## config.mk

```make
export PLATFORM = asap7
export DESIGN_NAME = perf_monitor
export DESIGN_NICKNAME = d
export VERILOG_FILES = /design/src/rtl/perf_monitor.sv
export SDC_FILE = /design/constraint.sdc
export NUM_CORES = 1
export LEC_CHECK = 0
export BUFFER_PORTS_ARGS = -buffer_cell BUFx2_ASAP7_75t_R
export CAP_MARGIN = 40
export CELL_PAD_IN_SITES_DETAIL_PLACEMENT = 0
export CELL_PAD_IN_SITES_GLOBAL_PLACEMENT = 2
export CORE_MARGIN = 1
export CORE_UTILIZATION = 48
export CORNER = WC
export CTS_CLUSTER_DIAMETER = 20
export DETAILED_ROUTE_END_ITERATION = 6
export PLACE_DENSITY_LB_ADDON = 0.2
export SYNTH_ARGS = -nofsm -noshare
export SYNTH_HDL_FRONTEND = slang
export SYNTH_SLANG_ARGS = --single-unit
export TNS_END_PERCENT = 30
```

## constraint.sdc

```tcl
# times in ps, capacitances in fF
create_clock -name clk -period 1630 [get_ports clk]
set_input_delay 163 -clock clk [delete_from_list [all_inputs] [get_ports clk]]
set_output_delay 163 -clock clk [all_outputs]
set_load 2 [all_outputs]
```

## src/rtl/perf_monitor.sv

```systemverilog
// rtl/perf_monitor.sv - cycle, retire and event counters for cpu_pipelined with watchdog and registered read port.
// Optional PERF_EXEC_TIME_EN builds the execution-time register (cycles * CLK_PERIOD_PS).
module perf_monitor #(
  parameter int NUM_EVENTS    = 4,
  parameter int CNT_WIDTH     = 64,
  parameter int MAX_CYCLES    = 0,
  parameter int CLK_PERIOD_PS = 10000,
  parameter int SEL_W         = 3
) (
  input  logic                  clk,
  input  logic                  reset,
  input  logic                  start,
  input  logic                  clear,
  input  logic                  end_program,
  input  logic                  retire,
  input  logic [NUM_EVENTS-1:0] event_in,
  input  logic [SEL_W-1:0]      rd_sel,
  output logic [CNT_WIDTH-1:0]  rd_data,
  output logic                  running,
  output logic                  done,
  output logic                  timeout,
  output logic [NUM_EVENTS+1:0] ovf
);

  localparam int NUM_CNT = NUM_EVENTS + 2;
  localparam logic [CNT_WIDTH-1:0] CNT_ONE = {{(CNT_WIDTH-1){1'b0}}, 1'b1};
  localparam logic [CNT_WIDTH-1:0] WD_LIMIT = CNT_WIDTH'(MAX_CYCLES);

  if ((1 << SEL_W) < NUM_EVENTS + 3 || CLK_PERIOD_PS <= 0) begin : g_bad_params
    $error("perf_monitor: invalid parameters");
  end

  typedef enum logic [1:0] {
    S_IDLE,
    S_RUN,
    S_DONE,
    S_TIMEOUT
  } state_t;

  state_t state_q, state_d;
  logic   zero_cnt;
  logic   count_en;
  logic   wd_hit;

  logic [CNT_WIDTH-1:0] cnt_q [NUM_CNT];
  logic [CNT_WIDTH-1:0] cyc_next;
  logic [NUM_CNT-1:0]   inc;
  logic [CNT_WIDTH-1:0] exec_time;
  logic [CNT_WIDTH-1:0] rd_next;

  // Slot 0 counts every RUN cycle; slot 1 retires; slots 2.. are the generic events.
  assign inc      = {event_in, retire, 1'b1};
  assign cyc_next = (&cnt_q[0]) ? cnt_q[0] : cnt_q[0] + CNT_ONE;
  assign wd_hit   = (MAX_CYCLES != 0) && (cyc_next == WD_LIMIT);

  always_comb begin
    state_d  = state_q;
    zero_cnt = 1'b0;
    count_en = 1'b0;
    if (clear) begin
      state_d  = S_IDLE;
      zero_cnt = 1'b1;
    end else begin
      case (state_q)
        S_IDLE: begin
          if (start) begin
            state_d  = S_RUN;
            zero_cnt = 1'b1;
          end
        end
        S_RUN: begin
          count_en = 1'b1;
          if (end_program) begin
            state_d = S_DONE;
          end else if (wd_hit) begin
            state_d = S_TIMEOUT;
          end
        end
        S_DONE, S_TIMEOUT: begin
          if (start) begin
            state_d  = S_RUN;
            zero_cnt = 1'b1;
          end
        end
        default: state_d = S_IDLE;
      endcase
    end
  end

  always_ff @(posedge clk or negedge reset) begin
    if (!reset) begin
      state_q <= S_IDLE;
      ovf     <= '0;
      for (int i = 0; i < NUM_CNT; i++) begin
        cnt_q[i] <= '0;
      end
    end else begin
      state_q <= state_d;
      if (zero_cnt) begin
        ovf <= '0;
        for (int i = 0; i < NUM_CNT; i++) begin
          cnt_q[i] <= '0;
        end
      end else if (count_en) begin
        for (int i = 0; i < NUM_CNT; i++) begin
          if (inc[i]) begin
            if (&cnt_q[i]) begin
              ovf[i] <= 1'b1;
            end else begin
              cnt_q[i] <= cnt_q[i] + CNT_ONE;
            end
          end
        end
      end
    end
  end

`ifdef PERF_EXEC_TIME_EN
  localparam logic [CNT_WIDTH-1:0] PERIOD = CNT_WIDTH'(CLK_PERIOD_PS);

  logic fin_q;

  // The frozen cycle count is only stable the cycle after the run ends, so the load trails by one.
  always_ff @(posedge clk or negedge reset) begin
    if (!reset) begin
      fin_q     <= 1'b0;
      exec_time <= '0;
    end else begin
      fin_q <= (state_q == S_RUN) && ((state_d == S_DONE) || (state_d == S_TIMEOUT));
      if (zero_cnt) begin
        exec_time <= '0;
      end else if (fin_q) begin
        exec_time <= cnt_q[0] * PERIOD;
      end
    end
  end
`else
  assign exec_time = '0;
`endif

  always_comb begin
    rd_next = '0;
    for (int i = 0; i < NUM_CNT; i++) begin
      if (rd_sel == SEL_W'(i)) begin
        rd_next = cnt_q[i];
      end
    end
    if (rd_sel == SEL_W'(NUM_EVENTS + 2)) begin
      rd_next = exec_time;
    end
  end

  always_ff @(posedge clk or negedge reset) begin
    if (!reset) begin
      rd_data <= '0;
    end else begin
      rd_data <= rd_next;
    end
  end

  assign running = (state_q == S_RUN);
  assign done    = (state_q == S_DONE);
  assign timeout = (state_q == S_TIMEOUT);

endmodule

```

## asap7_excerpts/config.mk

```make
# Some lines of asap7/config.mk
# The design's config.mk overrides what is set with ?=.
export DONT_USE_CELLS          = *x1p*_ASAP7* *xp*_ASAP7*
export DONT_USE_CELLS          += SDF* ICG*
export PLACE_DENSITY ?= 0.60
export MIN_ROUTING_LAYER       ?= M2
export MIN_CLK_ROUTING_LAYER   ?= M4
export MAX_ROUTING_LAYER       ?= M7
```

## asap7_excerpts/tech.lef

```lef
# Some lines of asap7/lef/asap7_tech_1x_201209.lef
LAYER M2
  TYPE ROUTING ;
  DIRECTION HORIZONTAL ;
  WIDTH 0.018 ;
  PITCH 0.045 0.036 ;
END M2
LAYER M3
  TYPE ROUTING ;
  DIRECTION VERTICAL ;
  PITCH 0.036 ;
  WIDTH 0.018 ;
END M3
LAYER M4
  TYPE ROUTING ;
  DIRECTION HORIZONTAL ;
  PITCH 0.048 ;
  WIDTH 0.024 ;
END M4
LAYER M5
  TYPE ROUTING ;
  DIRECTION VERTICAL ;
  PITCH 0.048 ;
  WIDTH 0.024 ;
END M5
LAYER M6
  TYPE ROUTING ;
  DIRECTION HORIZONTAL ;
  PITCH 0.064 ;
  WIDTH 0.032 ;
END M6
LAYER M7
  TYPE ROUTING ;
  DIRECTION VERTICAL ;
  PITCH 0.064 ;
  WIDTH 0.032 ;
  TYPE ROUTING ;
  DIRECTION VERTICAL ;
END M7
# Some lines of asap7/lef/asap7sc7p5t_28_R_1x_220121a.lef
SITE asap7sc7p5t
  CLASS CORE ;
  SIZE 0.054 BY 0.270 ;
END asap7sc7p5t
```

## asap7_excerpts/setRC.tcl

```tcl
# Some lines of asap7/setRC.tcl
# Resistance in kohm and capacitance in fF, per um of wire. Final timing uses extracted values instead.
set_layer_rc -layer M2 -resistance 4.62311E-02 -capacitance 1.84542E-01
set_layer_rc -layer M3 -resistance 3.63251E-02 -capacitance 1.53955E-01
set_layer_rc -layer M4 -resistance 2.03083E-02 -capacitance 1.89434E-01
set_layer_rc -layer M5 -resistance 1.93005E-02 -capacitance 1.71593E-01
set_layer_rc -layer M6 -resistance 1.18619E-02 -capacitance 1.76146E-01
set_layer_rc -layer M7 -resistance 1.25311E-02 -capacitance 1.47030E-01
set_wire_rc -signal -resistance 3.23151E-02 -capacitance 1.73323E-01
set_wire_rc -clock -resistance 5.13971E-02 -capacitance 1.44549E-01
```

## asap7_excerpts/cells.lib

```liberty
/* An excerpt, not the whole library; the values are those that the flow read. It holds, for a
   selection of cell families, the type with the most total area after synthesis of run 1. Some
   cells of the worst setup path after layout of run 1 are included. Delay tables are given for some
   arcs of that path. Units and nominal conditions, the same in each file, are given once. Other
   cells, attributes and tables are omitted. */
/* asap7/lib/NLDM/asap7sc7p5t_INVBUF_RVT_SS_nldm_220122.lib.gz */
library (asap7sc7p5t_INVBUF_RVT_SS_nldm_211120) {
  delay_model : table_lookup;
  capacitive_load_unit (1,ff);
  leakage_power_unit : "1pW";
  time_unit : "1ps";
  voltage_unit : "1V";
  nom_temperature : 100;
  nom_voltage : 0.63;
  operating_conditions (PVT_0P63V_100C) {
    process : 1;
    temperature : 100;
    voltage : 0.63;
  }
  lu_table_template (delay_template_7x7_x1) {
    variable_1 : input_net_transition;
    variable_2 : total_output_net_capacitance;
  }
  cell (BUFx2_ASAP7_75t_R) {
    area : 0.0729;
    leakage_power () {
      value : 1885.9;
    }
    pin (Y) {
      direction : output;
      function : "A";
      timing () {
        related_pin : "A";
        timing_sense : positive_unate;
        timing_type : combinational;
        cell_rise (delay_template_7x7_x1) {
          index_1 ("5, 10, 20, 40, 80, 160, 320");
          index_2 ("1.44, 2.88, 5.76, 11.52, 23.04, 46.08, 92.16");
          values ( \
            "24.4071, 29.7048, 39.3654, 58.0474, 95.0163, 168.819, 316.285", \
            "26.3042, 31.6256, 41.1868, 59.9505, 96.839, 170.67, 318.201", \
            "29.897, 35.1704, 44.8399, 63.53, 100.531, 174.337, 321.807", \
            "36.702, 41.9959, 51.6744, 70.2806, 107.291, 181.112, 328.579", \
            "46.8935, 52.3365, 62.1418, 80.8792, 117.768, 191.583, 339.081", \
            "60.9308, 66.7068, 76.5867, 95.437, 132.318, 205.994, 353.48", \
            "79.8397, 86.3696, 96.8407, 115.442, 152.355, 226.391, 373.977" \
          );
        }
      }
    }
    pin (A) {
      direction : input;
      capacitance : 0.5065;
    }
  }
}
/* asap7/lib/NLDM/asap7sc7p5t_OA_RVT_SS_nldm_211120.lib.gz */
library (asap7sc7p5t_OA_RVT_SS_nldm_211120) {
  lu_table_template (delay_template_7x7_x1) {
    variable_1 : input_net_transition;
    variable_2 : total_output_net_capacitance;
  }
  cell (OAI21x1_ASAP7_75t_R) {
    area : 0.11664;
    pin (Y) {
      direction : output;
      function : "(!A1 * !A2) + (!B)";
      timing () {
        related_pin : "A2";
        timing_sense : negative_unate;
        timing_type : combinational;
        cell_rise (delay_template_7x7_x1) {
          index_1 ("5, 10, 20, 40, 80, 160, 320");
          index_2 ("0.72, 1.44, 2.88, 5.76, 11.52, 23.04, 46.08");
          values ( \
            "15.0176, 19.6374, 28.8024, 47.0691, 83.5024, 156.346, 302.021", \
            "16.3733, 20.9956, 30.1969, 48.4706, 84.9119, 157.78, 303.42", \
            "18.913, 23.5581, 32.7193, 51.0865, 87.5827, 160.341, 305.983", \
            "23.016, 28.2691, 37.8724, 56.1437, 92.663, 165.4, 311.097", \
            "28.5238, 35.1494, 46.5346, 66.335, 102.907, 175.657, 321.127", \
            "35.9965, 44.2445, 58.6975, 82.664, 122.738, 195.824, 341.827", \
            "45.8572, 56.72, 75.1071, 105.351, 154.094, 237.068, 381.341" \
          );
        }
      }
    }
    pin (A1) {
      direction : input;
      capacitance : 1.02824;
    }
    pin (A2) {
      direction : input;
      capacitance : 0.874367;
    }
    pin (B) {
      direction : input;
      capacitance : 1.16756;
    }
  }
  cell (OAI22x1_ASAP7_75t_R) {
    area : 0.1458;
    leakage_power () {
      value : 2409.13;
    }
    pin (Y) {
      direction : output;
      function : "(!A1 * !A2) + (!B1 * !B2)";
    }
    pin (A1) {
      direction : input;
      capacitance : 0.986373;
    }
    pin (A2) {
      direction : input;
      capacitance : 1.12479;
    }
    pin (B1) {
      direction : input;
      capacitance : 0.900174;
    }
    pin (B2) {
      direction : input;
      capacitance : 1.03847;
    }
  }
}
/* asap7/lib/NLDM/asap7sc7p5t_SEQ_RVT_SS_nldm_220123.lib */
library (asap7sc7p5t_SEQ_RVT_SS_nldm_220123) {
  lu_table_template (delay_template_7x7) {
    variable_1 : input_net_transition;
    variable_2 : total_output_net_capacitance;
  }
  cell (DFFASRHQNx1_ASAP7_75t_R) {
    area : 0.37908;
    leakage_power () {
      value : 4004.39;
    }
    pin (QN) {
      direction : output;
      function : "IQN";
      timing () {
        related_pin : "CLK";
        timing_sense : non_unate;
        timing_type : rising_edge;
        cell_fall (delay_template_7x7) {
          index_1 ("5, 10, 20, 40, 80, 160, 320");
          index_2 ("0.72, 1.44, 2.88, 5.76, 11.52, 23.04, 46.08");
          values ( \
            "80.3453, 89.6984, 103.894, 124.444, 157.11, 215.258, 327.35", \
            "82.1774, 91.5516, 105.75, 126.286, 158.988, 217.08, 329.112", \
            "85.879, 95.2297, 109.433, 129.978, 162.66, 220.817, 332.963", \
            "92.7843, 102.134, 116.347, 136.878, 169.595, 227.733, 339.94", \
            "103.8, 113.186, 127.4, 147.952, 180.674, 238.76, 350.848", \
            "119.48, 128.851, 143.06, 163.615, 196.357, 254.443, 366.515", \
            "141.763, 151.05, 165.217, 185.76, 218.484, 276.574, 388.898" \
          );
        }
      }
    }
    pin (CLK) {
      direction : input;
      capacitance : 0.433982;
    }
    pin (D) {
      direction : input;
      capacitance : 0.527811;
    }
    pin (RESETN) {
      direction : input;
      capacitance : 0.704025;
    }
    pin (SETN) {
      direction : input;
      capacitance : 1.02641;
    }
    ff (IQN,IQNN) {
      clear : "!SETN";
      clocked_on : "CLK";
      next_state : "!D";
      preset : "!RESETN";
    }
  }
}
/* asap7/lib/NLDM/asap7sc7p5t_SIMPLE_RVT_SS_nldm_211120.lib.gz */
library (asap7sc7p5t_SIMPLE_RVT_SS_nldm_211120) {
  cell (OR3x1_ASAP7_75t_R) {
    area : 0.08748;
    leakage_power () {
      value : 1201.74;
    }
    pin (Y) {
      direction : output;
      function : "(A) + (B) + (C)";
    }
    pin (A) {
      direction : input;
      capacitance : 0.549179;
    }
    pin (B) {
      direction : input;
      capacitance : 0.510903;
    }
    pin (C) {
      direction : input;
      capacitance : 0.511424;
    }
  }
}
```

# Use of the excerpt's cells after synthesis of run 1
[synth_cell_usage] lib_cell="DFFASRHQNx1" n=456 total_area_um2=172.860
[synth_cell_usage] lib_cell="OAI22x1" n=196 total_area_um2=28.577
[synth_cell_usage] lib_cell="OR3x1" n=267 total_area_um2=23.357
[synth_cell_usage] lib_cell="OAI21x1" n=147 total_area_um2=17.146
[synth_cell_usage] lib_cell="BUFx2" n=199 total_area_um2=14.507
[synth_cell_usage] lib_cell="types not in the excerpt (29)" n=1268 total_area_um2=124.426
[synth_cell_usage] lib_cell="total" n=2533 total_area_um2=380.873

# Cell delays on the worst setup path of the routed design of run 1
# Extracted parasitics: loads include the wires, and delays are computed at the effective capacitance, not at the whole load.
[layout_launch] path_kind="register -> register" launch_clk_at_ps=148.2
[layout_path_arcs] lib_cell="DFFASRHQNx1" arc="CLK -> QN" edge_in_out="rise -> fall" input_wire_delay_ps=0.0 input_transition_ps=24.5 fanout=6 output_load_fF=5.31 arc_delay_ps=128.1 t_out_ps=276.4
[layout_path_arcs] lib_cell="OR5x1" arc="E -> Y" edge_in_out="fall -> fall" input_wire_delay_ps=0.2 input_transition_ps=85.5 fanout=5 output_load_fF=3.93 arc_delay_ps=107.0 t_out_ps=383.5
[layout_path_arcs] lib_cell="OR4x1" arc="C -> Y" edge_in_out="fall -> fall" input_wire_delay_ps=0.6 input_transition_ps=61.9 fanout=5 output_load_fF=4.26 arc_delay_ps=89.9 t_out_ps=474.0
[layout_path_arcs] lib_cell="OR3x1" arc="A -> Y" edge_in_out="fall -> fall" input_wire_delay_ps=0.7 input_transition_ps=61.0 fanout=11 output_load_fF=10.22 arc_delay_ps=104.6 t_out_ps=579.3
[layout_path_arcs] lib_cell="OAI21x1" arc="A2 -> Y" edge_in_out="fall -> rise" input_wire_delay_ps=3.5 input_transition_ps=119.6 fanout=9 output_load_fF=6.84 arc_delay_ps=81.2 t_out_ps=664.0
[layout_path_arcs] lib_cell="BUFx2" arc="A -> Y" edge_in_out="rise -> rise" input_wire_delay_ps=1.2 input_transition_ps=123.1 fanout=36 output_load_fF=28.77 arc_delay_ps=136.3 t_out_ps=801.5
[layout_path_arcs] lib_cell="NOR2x1" arc="B -> Y" edge_in_out="rise -> fall" input_wire_delay_ps=7.5 input_transition_ps=229.0 fanout=3 output_load_fF=2.83 arc_delay_ps=74.1 t_out_ps=883.1
[layout_path_arcs] lib_cell="XNOR2x2" arc="B -> Y" edge_in_out="fall -> rise" input_wire_delay_ps=0.3 input_transition_ps=78.7 fanout=1 output_load_fF=0.51 arc_delay_ps=56.6 t_out_ps=940.0
[layout_path_arcs] lib_cell="AND2x2" arc="B -> Y" edge_in_out="rise -> rise" input_wire_delay_ps=0.0 input_transition_ps=15.7 fanout=1 output_load_fF=0.57 arc_delay_ps=28.0 t_out_ps=968.0
[layout_path_end] arrival_time_ps=968.1 t_required_ps=1738.3 setup_slack_ps=770.2

==> results of run 1 <==
-- cell families after synthesis --
logic type / count (synthesis)
AOI/OAI and AO/OA: 556
xor gates and xnor gates: 78
buffers and inverters: 340
DFF: 456
other: 1
and+or+nand+nor: 1102
-- Yosys cell counts, types with 2 or more instances --
library cell	count	area share (%)
AO221x1	2	0.077
OR3x1	267	6.1
AND3x1	159	3.7
XOR2x2	59	2.5
BUFx3	3	0.069
OR2x2	74	1.7
AOI211x1	18	0.83
INVx1	137	1.6
OA21x2	28	0.75
OR5x1	88	2.7
OAI21x1	147	4.5
AND5x1	2	0.061
AO21x1	61	1.4
BUFx2	199	3.8
OR4x1	227	6.1
NOR2x1	37	0.85
OAI22x1	196	7.5
DFFASRHQNx1	456	45
XNOR2x2	19	0.80
NAND2x1	91	2.1
AOI221x1	3	0.16
AOI21x1	40	1.2
AO31x2	4	0.24
NOR3x1	23	0.97
AND4x1	9	0.24
AND2x2	123	2.8
OA211x2	54	1.7
-- power groups by stage --
stage                     logic [mW]  registers (mW)  clock network (mW)
after detailed placement      0.0373           0.146                   0
final                         0.0379           0.142               0.205
after global placement        0.0372           0.146                   0
after global routing          0.0399           0.142               0.215
after floorplan               0.0295           0.145                   0
after CTS                     0.0374           0.142               0.206
-- area by class of cell --
cell class	instances	share of cell area, %
Tie cell	456	4.81
Clock inverter	12	0.313
Tap cell	261	1.84
Inverter	137	1.45
Clock buffer	41	2.51
Multi-Input combinational cell	1736	45.2
Timing Repair Buffer	115	2.21
Sequential cell	456	41.7
-- per-stage QoR --
stage	hold slack [ps]	util (%)
after floorplan	81.6	-
after global placement	85.4	51.0
after detailed placement	85.8	51.0
after CTS	34.2	52.4
after global routing	33.2	52.4
final	36.5	52.4
-- layout by cell type, fill, tap and decap left out, types with 2 or more instances in the layout --
master / Yosys / routed
AND2x2: 123 / 123
AND3x1: 159 / 159
AND4x1: 9 / 9
AND5x1: 2 / 2
AO21x1: 61 / 61
AO221x1: 2 / 2
AO31x2: 4 / 4
AOI211x1: 18 / 18
AOI21x1: 40 / 40
AOI221x1: 3 / 3
BUFx16f: 0 / 26
BUFx2: 199 / 100
BUFx3: 3 / 7
BUFx5: 0 / 13
BUFx8: 0 / 9
DFFASRHQNx1: 456 / 456
INVx1: 137 / 137
INVx3: 0 / 5
INVx4: 0 / 5
NAND2x1: 91 / 91
NOR2x1: 37 / 37
NOR3x1: 23 / 23
OA211x2: 54 / 54
OA21x2: 28 / 28
OAI21x1: 147 / 147
OAI22x1: 196 / 196
OR2x2: 74 / 74
OR3x1: 267 / 267
OR4x1: 227 / 227
OR5x1: 88 / 88
TIEHIx1: 1 / 456
XNOR2x2: 19 / 19
XOR2x2: 59 / 59
-- per-layer routing --
metal  track usage [%]  part of all wire [%]
M2                30.2                    35
M3                29.3                    53
M4                2.81                    10
M5                1.66                   1.9
M6                   0                0.0098
M7                   0                     0
-- registers in the layout (all words and copies together), names as in the netlist --
| name | count |
|---|---|
| ovf | 6 |
| state_q | 2 |
| cnt_q | 384 |
| rd_data | 64 |
-- worst paths after layout --
| path | startpoint | end | slack, ps |
|---|---|---|---|
| max reg2reg | cnt_q[0]$_DFFE_PN0P_ | cnt_q[32]$_DFFE_PN0P_ | 770 |
| max in group asynchronous | reset | cnt_q[123]$_DFFE_PN0P_ | 1195 |
| max | cnt_q[0]$_DFFE_PN0P_ | cnt_q[32]$_DFFE_PN0P_ | 770 |
| min | reset | cnt_q[197]$_DFFE_PN0P_ | 37 |
| min reg2reg | ovf[4]$_DFFE_PN0P_ | ovf[4]$_DFFE_PN0P_ | 85 |
| min in group clk | clear | state_q[1]$_DFFE_PN0P_ | 40 |
==> results.sh, run 1 <==
export IMPL_p_int_mw=0.254
export IMPL_grt_overflow=0
export IMPL_finalHoldViolCount=0
export IMPL_route_detailed_wl_per_inst_um=3.19
export IMPL_cts_sinks=456
export IMPL_crit_type="reg -> reg"
export IMPL_syn_area_um2=381
export IMPL_cp_max_fo=36
export IMPL_ys_flop_type="DFFASRHQNx1"
export IMPL_cts_clk_slew_worst_paths_ps=24
export IMPL_drt_iter0_drc=775
export IMPL_synth_xor_area_share_pct=3.28
export IMPL_cp_slowest_cell="BUFx2"
export IMPL_startpoint_type="register"
export IMPL_synthCells=2533
export IMPL_reg2reg_depth=8
export IMPL_power_density_nw_per_um2=929
export IMPL_yosysUniqueCellTypes=34
export IMPL_io_buffers=85
export IMPL_avgSynthCellArea_um2=0.150
export IMPL_fin_crit_ps=860
export IMPL_switching_share_pct=32.9
export IMPL_nFillCells=4186
export IMPL_grt_pass1_wl_um=14800
export IMPL_htree_num_levels=1
export IMPL_slew_headroom_pct=10.3
export IMPL_max_freq_mhz=1160
export IMPL_final_nets=2944
export IMPL_antenna_cells=0
export IMPL_core_area_um2=790
export IMPL_cp_num_buf_inv=1
export IMPL_status="complete, no violations"
export IMPL_die_area_um2=910
export IMPL_p_comb_share_pct=9.9
export IMPL_die_width_um=30.2
export IMPL_postCtsResizedCells=0
export IMPL_seqPwrFrac_pct=36.9
export IMPL_root_buffer="BUFx8"
export IMPL_total_power_mw=0.385
export IMPL_postPlaceCellArea_um2=403
export IMPL_max_cap_viol_count=0
export IMPL_place_congestion=0.622
export IMPL_hp_class="in -> async"
export IMPL_io_pins=86
export IMPL_seqCellArea_um2=173
export IMPL_cpPeakStageDelay_ps=136
export IMPL_ys_seq_elements=456
export IMPL_wl_m4_um=1030
export IMPL_area_growth_pct=8.79
export IMPL_wl_um=10200
export IMPL_antenna_left=0
export IMPL_critPathCaptureType="register"
export IMPL_fin_cells=3214
export IMPL_power_leakage_nw=4070
export IMPL_grt_max_degree=92
export IMPL_max_slew_worst_pin_slew_ps=287
export IMPL_vias=28200
export IMPL_drc=0
export IMPL_dr_pass1_iters=4
export IMPL_cp_top_family="simple AND/OR/NAND/NOR gates"
export IMPL_rsz0062_at_grt="no"
export IMPL_synthAdderAreaFrac_pct=0
export IMPL_yosysWarnings=1
export IMPL_timing_final_ws_setup_ps=770
export IMPL_rows=104
export IMPL_crit_required_ps=1738
export IMPL_design_area_um2=414
export IMPL_dp_slack_ps=801
export IMPL_grt_pass1_vias=23900
export IMPL_initial_core_util_pct=48.2
export IMPL_p_switching_mw=0.127
export IMPL_vias_per_cell=8.77
export IMPL_drv_slew=0
export IMPL_finalSetupTns_ps=0
export IMPL_synthSimpleGateAreaFrac_pct=27.4
export IMPL_postCtsSetupRepairBufs=0
export IMPL_insertion_delay_ps=153
export IMPL_cts_hold_buf=0
export IMPL_worstPathArrival_ps=968
export IMPL_path_depth=8
export IMPL_fin_crit_sh_pct=52.7
export IMPL_ys_seq_area_share_pct=45.4
export IMPL_ir_drop_mv=0.833
export IMPL_setup_viol=0
export IMPL_worstPathCellList="OR5x1 > OR4x1 > OR3x1 > OAI21x1 > BUFx2 > NOR2x1 > XNOR2x2 > AND2x2"
export IMPL_synth_comb_area_leader="simple AND/OR/NAND/NOR gates"
export IMPL_wl_m3_um=5470
export IMPL_placedCellCount=3161
export IMPL_hpwl_um=7620
export IMPL_cts_tree="done"
export IMPL_drive_gt1_share_pct=18.0
export IMPL_cts_buffers=29
export IMPL_multi_input_area_um2=187
export IMPL_m2Wirelength_um=3540
export IMPL_grt_util_all_layers_pct=13.2
export IMPL_clock_path_buffers=3
export IMPL_skew_ps=20.4
export IMPL_die_h_um=30.2
export IMPL_async_reset_ff_share_pct=100
export IMPL_synth_compound_area_share_pct=18.5
export IMPL_pwr_share_clk_pct=53.2
Note: power is estimated with default switching activity, not from simulation.
==> inputs of run 2 (changes only) <==
CORE_UTILIZATION = 40   (was 48)
clock period = 695 ps   (was 1630 ps; I/O delays follow)
==> run 2 against run 1 <==
Compared with the run above:
- maximum frequency up 28%
- sequential power grew 130%
- power grew 140%
- clock-buffer cell count rose by 5
- first-iteration DRC count fell by 8.1%
- utilization shrank 5.9 points
- die area increased by 19%
- cell count grew 9.3%
- routed wire length up 11%
- sequential cell count stayed put
- largest power group unchanged
==> results.sh, run 2 (synthesis results as in run 1) <==
export IMPL_status="complete, no violations"
export IMPL_grt_util_all_layers_pct=12.3
export IMPL_initial_core_util_pct=40.6
export IMPL_antenna_cells=0
export IMPL_max_slew_worst_pin_slew_ps=269
export IMPL_clock_path_buffers=3
export IMPL_grt_overflow=0
export IMPL_io_buffers=85
export IMPL_worstPathCellList="OR5x1 > OR4x1 > OR5x1 > OAI21x1 > OR3x2 > OR3x1 > AND3x1"
export IMPL_nFillCells=4841
export IMPL_rows=113
export IMPL_cts_hold_buf=11
export IMPL_wl_um=11400
export IMPL_critPathLaunch="cnt_q[256]$_DFFE_PN0P_"
export IMPL_final_nets=3223
export IMPL_finalSetupTns_ps=0
export IMPL_hp_class="in -> reg"
export IMPL_multi_input_area_um2=187
export IMPL_hpwl_um=8670
export IMPL_ir_drop_mv=2.23
export IMPL_max_cap_viol_count=0
export IMPL_root_buffer="BUFx8"
export IMPL_die_width_um=32.9
export IMPL_drt_iter0_drc=712
export IMPL_place_congestion=0.628
export IMPL_cts_clk_slew_worst_paths_ps=24
export IMPL_core_area_um2=939
export IMPL_startpoint_type="register"
export IMPL_cts_sinks=456
export IMPL_power_density_nw_per_um2=2110
export IMPL_worst_path_most_repeated_cell="OR5x1"
export IMPL_max_freq_mhz=1490
export IMPL_drc=0
export IMPL_rr_startpoint="cnt_q[256]$_DFFE_PN0P_"
export IMPL_crit_type="reg -> reg"
export IMPL_rrSetupSlack_ps=22
export IMPL_largest_register_ffs=384
export IMPL_seqCellArea_um2=173
export IMPL_slew_headroom_pct=16.1
export IMPL_setup_viol=0
export IMPL_final_cell_mix="DFFASRHQNx1 (456), TIEHIx1 (456), BUFx2 (359)"
export IMPL_grt_pass1_wl_um=16300
export IMPL_postCtsSetupRepairBufs=0
export IMPL_vias_per_cell=8.50
export IMPL_io_pins=86
export IMPL_reg2reg_depth=7
export IMPL_die_area_um2=1080
export IMPL_worstPathArrival_ps=781
export IMPL_cp_max_fo=13
export IMPL_fin_crit_ps=673
export IMPL_insertion_delay_ps=149
export IMPL_regMostFlops="cnt_q"
export IMPL_die_h_um=32.9
export IMPL_grt_max_degree=66
export IMPL_r2r_end="cnt_q[315]$_DFFE_PN0P_"
export IMPL_finalHoldViolCount=0
export IMPL_htree_num_levels=1
export IMPL_fin_crit_sh_pct=96.8
export IMPL_cp_slowest_cell="OR5x1"
export IMPL_critPathCaptureType="register"
export IMPL_antenna_left=0
export IMPL_route_detailed_wl_per_inst_um=3.24
export IMPL_drv_slew=0
export IMPL_drive_gt1_share_pct=25.0
export IMPL_fin_util_pct=46.5
export IMPL_power_leakage_nw=4540
export IMPL_cpPeakStageDelay_ps=102
export IMPL_skew_ps=18.5
export IMPL_dr_pass1_iters=5
export IMPL_vias=29900
export IMPL_reg_largest_list="cnt_q (384), rd_data (64), ovf (6)"
export IMPL_cts_buffers=29
export IMPL_cts_tree="done"
export IMPL_area_growth_pct=14.7
export IMPL_grt_pass1_vias=25600
export IMPL_endpoint="cnt_q[315]$_DFFE_PN0P_"
export IMPL_rsz0062_at_grt="no"
export IMPL_crit_required_ps=804
==> run 2: changes by cell type in the layout (fill, tap and decap cells not counted), sizes merged <==
cell     delta
INV         -5
BUF       +284
CKINVDC     -1
==> run 2: worst min-delay path by stage <==
stage          slack [ps]                from  cells after the start                    to
2_1_floorplan          41               reset                      0  cnt_q[0]$_DFFE_PN0P_
3_3_place_gp           86  ovf[4]$_DFFE_PN0P_                      1    ovf[4]$_DFFE_PN0P_
3_5_place_dp           87  ovf[4]$_DFFE_PN0P_                      1    ovf[4]$_DFFE_PN0P_
4_1_cts               0.4         event_in[0]                      5    ovf[2]$_DFFE_PN0P_
5_1_grt                 2         event_in[0]                      5    ovf[2]$_DFFE_PN0P_
6_report               11         event_in[0]                      5    ovf[2]$_DFFE_PN0P_
==> run 2: per-stage QoR <==
stage	setup WS [ps]	instances	hold slack [ps]	power, mW	area [um2]
after detailed placement	42.2	3451	87.0	0.431	424
after global routing	6.77	3514	2.11	0.950	437
after global placement	47.5	3451	86.5	0.430	424
final	22.3	3514	11.3	0.921	437
after CTS	30.5	3514	0.376	0.925	437
after floorplan	33.9	2988	41.3	0.405	401
==> run 2: report_power, final <==
group          switching (mW)  total (mW)  leakage, nW  internal, mW
sequential           0.000897       0.331          817         0.329
clock                   0.223       0.496          252         0.273
combinational          0.0717      0.0937         3470        0.0186
==> run 2: worst max-delay path: cells and delay by family (launching register included) <==
family,cells,cell delay (ps)
AOI/OAI and AO/OA,1,76
DFF,1,92
and+or+nand+nor,6,459
==> run 2: area by class of cell <==
class / instances / share of cell area, %
Tie cell: 456 / 4.57
Sequential cell: 456 / 39.6
Clock buffer: 46 / 2.63
Timing Repair Buffer: 394 / 7.02
Tap cell: 283 / 1.89
Clock inverter: 6 / 0.117
Inverter: 137 / 1.37
Multi-Input combinational cell: 1736 / 42.8
==> run 2: routing by layer <==
metal  wire [um]  vias up  track usage [%]
M1             -    10200                -
M2          4130    17600             28.4
M3          5960     1916             26.8
M4           977      163             2.17
M5           308        0             2.19
M6             0        0                0
M7             0        -                0
==> inputs of run 3 (changes only) <==
CELL_PAD_IN_SITES_DETAIL_PLACEMENT = 1   (was 0)
CELL_PAD_IN_SITES_GLOBAL_PLACEMENT = 1   (was 2)
CORE_UTILIZATION = 47   (was 40)
==> run 3 against run 2 <==
Compared with the run above:
- the run now ends with max-slew violations unresolved
- final area is 1.3% lower
- largest cell class unchanged
- global-route usage is 1.7 points higher
- clock power shrank 7.7%
- sequential power about the same
==> results.sh, run 3 (synthesis results as in run 1) <==
export IMPL_finalHoldViolCount=0
export IMPL_core_area_um2=805
export IMPL_cts_tree="done"
export IMPL_max_freq_mhz=1460
export IMPL_worstPathArrival_ps=795
export IMPL_timing_final_ws_setup_ps=10.4
export IMPL_drt_iter0_drc=935
export IMPL_grt_util_all_layers_pct=14.0
export IMPL_power_density_nw_per_um2=2040
export IMPL_vias_per_cell=8.64
export IMPL_clock_path_buffers=3
export IMPL_fin_crit_ps=685
export IMPL_setup_viol=0
export IMPL_p_comb_share_pct=10.4
export IMPL_die_width_um=30.5
export IMPL_io_buffers=85
export IMPL_crit_type="reg -> reg"
export IMPL_final_nets=3169
export IMPL_highest_layer="M5"
export IMPL_fin_crit_sh_pct=98.5
export IMPL_placedCellCount=3378
export IMPL_wl_um=11100
export IMPL_drv_slew=17
export IMPL_grt_pass1_vias=26500
export IMPL_status="complete, but fails checks"
export IMPL_hpwl_um=8410
export IMPL_p_switching_mw=0.302
export IMPL_seqPwrFrac_pct=37.5
export IMPL_vias=29700
export IMPL_crit_required_ps=806
export IMPL_failed_checks="max-slew violations"
export IMPL_fin_util_pct=53.5
export IMPL_slew_headroom_pct=-4.68
export IMPL_die_area_um2=928
export IMPL_cp_slowest_cell="OR5x1"
export IMPL_route_detailed_wl_per_inst_um=3.23
export IMPL_grt_max_degree=82
export IMPL_insertion_delay_ps=151
export IMPL_switching_share_pct=34.3
export IMPL_worstPathCellList="OR5x1 > OR4x1 > OR5x1 > OAI21x1 > OR3x2 > OR3x1 > AND3x1"
export IMPL_place_congestion=0.618
export IMPL_area_growth_pct=13.2
export IMPL_drive_gt1_share_pct=23.8
export IMPL_final_cell_mix="DFFASRHQNx1 (456), TIEHIx1 (456), BUFx2 (307)"
export IMPL_reg_largest_list="cnt_q (384), rd_data (64), ovf (6)"
export IMPL_m2Wirelength_um=3730
export IMPL_nFillCells=5327
export IMPL_cts_buffers=27
export IMPL_initial_core_util_pct=47.3
export IMPL_grt_overflow=0
export IMPL_rsz0062_at_grt="yes"
export IMPL_pwr_share_clk_pct=52.0
export IMPL_max_slew_worst_pin_slew_ps=335
export IMPL_cp_top_family="simple AND/OR/NAND/NOR gates"
export IMPL_power_leakage_nw=4430
export IMPL_wl_m3_um=5940
export IMPL_io_pins=86
export IMPL_fin_cells=3440
export IMPL_cp_num_buf_inv=0
export IMPL_root_buffer="BUFx8"
export IMPL_cts_sinks=456
export IMPL_max_cap_viol_count=0
export IMPL_die_h_um=30.5
export IMPL_worst_path_most_repeated_cell="OR5x1"
export IMPL_htree_num_levels=1
export IMPL_total_power_mw=0.881
export IMPL_antenna_cells=0
export IMPL_dp_slack_ps=28.9
export IMPL_wl_m4_um=1070
export IMPL_critPathCaptureType="register"
export IMPL_cts_clk_slew_worst_paths_ps=25
export IMPL_skew_ps=20.7
export IMPL_startpoint_type="register"
export IMPL_drc=0
export IMPL_hold_slack_ps=4.33
export IMPL_ir_drop_mv=1.76
export IMPL_largest_register_ffs=384
export IMPL_dr_pass1_iters=4
export IMPL_rows=105
export IMPL_hp_class="in -> reg"
export IMPL_p_int_mw=0.574
export IMPL_antenna_left=0
export IMPL_cpPeakStageDelay_ps=111
export IMPL_grt_pass1_wl_um=16300
export IMPL_postCtsSetupRepairBufs=0
export IMPL_regMostFlops="cnt_q"
export IMPL_cp_max_fo=13
-- run 3: cell count changes in the layout (fill, tap and decap cells not counted), moves of 4 or more --
cell | before | now
BUFx5 | 15 | 9
BUFx2 | 359 | 307
BUFx8 | 11 | 7
BUFx10 | 6 | 2
INVx3 | 1 | 8
-- run 3: repair_timing --
item / CTS / global route
setup endpoints to repair: 0 / 3
hold endpoints to repair: 71 / 6
hold buffers: 11 / 1
-- run 3: metrics by stage --
stage | TNS, ps | cell area, um2
after floorplan | 0 | 401
after global placement | 0 | 419
after detailed placement | 0 | 419
after CTS | 0 | 431
after global routing | -1.22 | 431
final | 0 | 431
-- run 3: cell type report --
| type | count | area [um2] | area share, % |
|---|---|---|---|
| multi-input combinational | 1736 | 187 | 43.4 |
| tap | 263 | 7.67 | 1.78 |
| clock inverter | 18 | 1.63 | 0.379 |
| sequential | 456 | 173 | 40.1 |
| timing repair buffer | 342 | 26.8 | 6.22 |
| tie | 456 | 19.9 | 4.63 |
| inverter | 137 | 5.99 | 1.39 |
| clock buffer | 32 | 9.05 | 2.10 |
-- run 3: path summary, 6_finish.rpt --
kind,startpoint,end,slack (ps),depth (start not counted)
hold / removal,event_in[0],ovf[2]$_DFFE_PN0P_,4,5
hold reg to reg,ovf[2]$_DFFE_PN0P_,ovf[2]$_DFFE_PN0P_,85,1
min in group asynchronous,reset,cnt_q[35]$_DFFE_PN0P_,21,4
max in group asynchronous,reset,cnt_q[379]$_DFFE_PN0P_,553,4
setup reg to reg,cnt_q[257]$_DFFE_PN0P_,cnt_q[315]$_DFFE_PN0P_,10,7
setup / recovery,cnt_q[257]$_DFFE_PN0P_,cnt_q[315]$_DFFE_PN0P_,10,7
-- run 3: worst reg2reg max path, stage delays in order (launching register included) --
cell	delay (ps)
DFFASRHQNx1	97
OR5x1	111
OR4x1	87
OR5x1	102
OAI21x1	71
OR3x2	83
OR3x1	56
AND3x1	42
-- run 3: per-layer routing --
metal,vias up,global-route usage [%]
M1,10100,-
M7,-,0
M3,2019,31.2
M4,171,2.12
M2,17400,31.7
M5,0,3.00
M6,0,0
-- run 3: power groups by stage --
stage | sequential, mW | clock, mW | combinational, mW
after global routing | 0.331 | 0.478 | 0.0965
final | 0.331 | 0.458 | 0.0918
after global placement | 0.339 | 0 | 0.0877
after CTS | 0.331 | 0.460 | 0.0899
after detailed placement | 0.339 | 0 | 0.0888
after floorplan | 0.340 | 0 | 0.0651
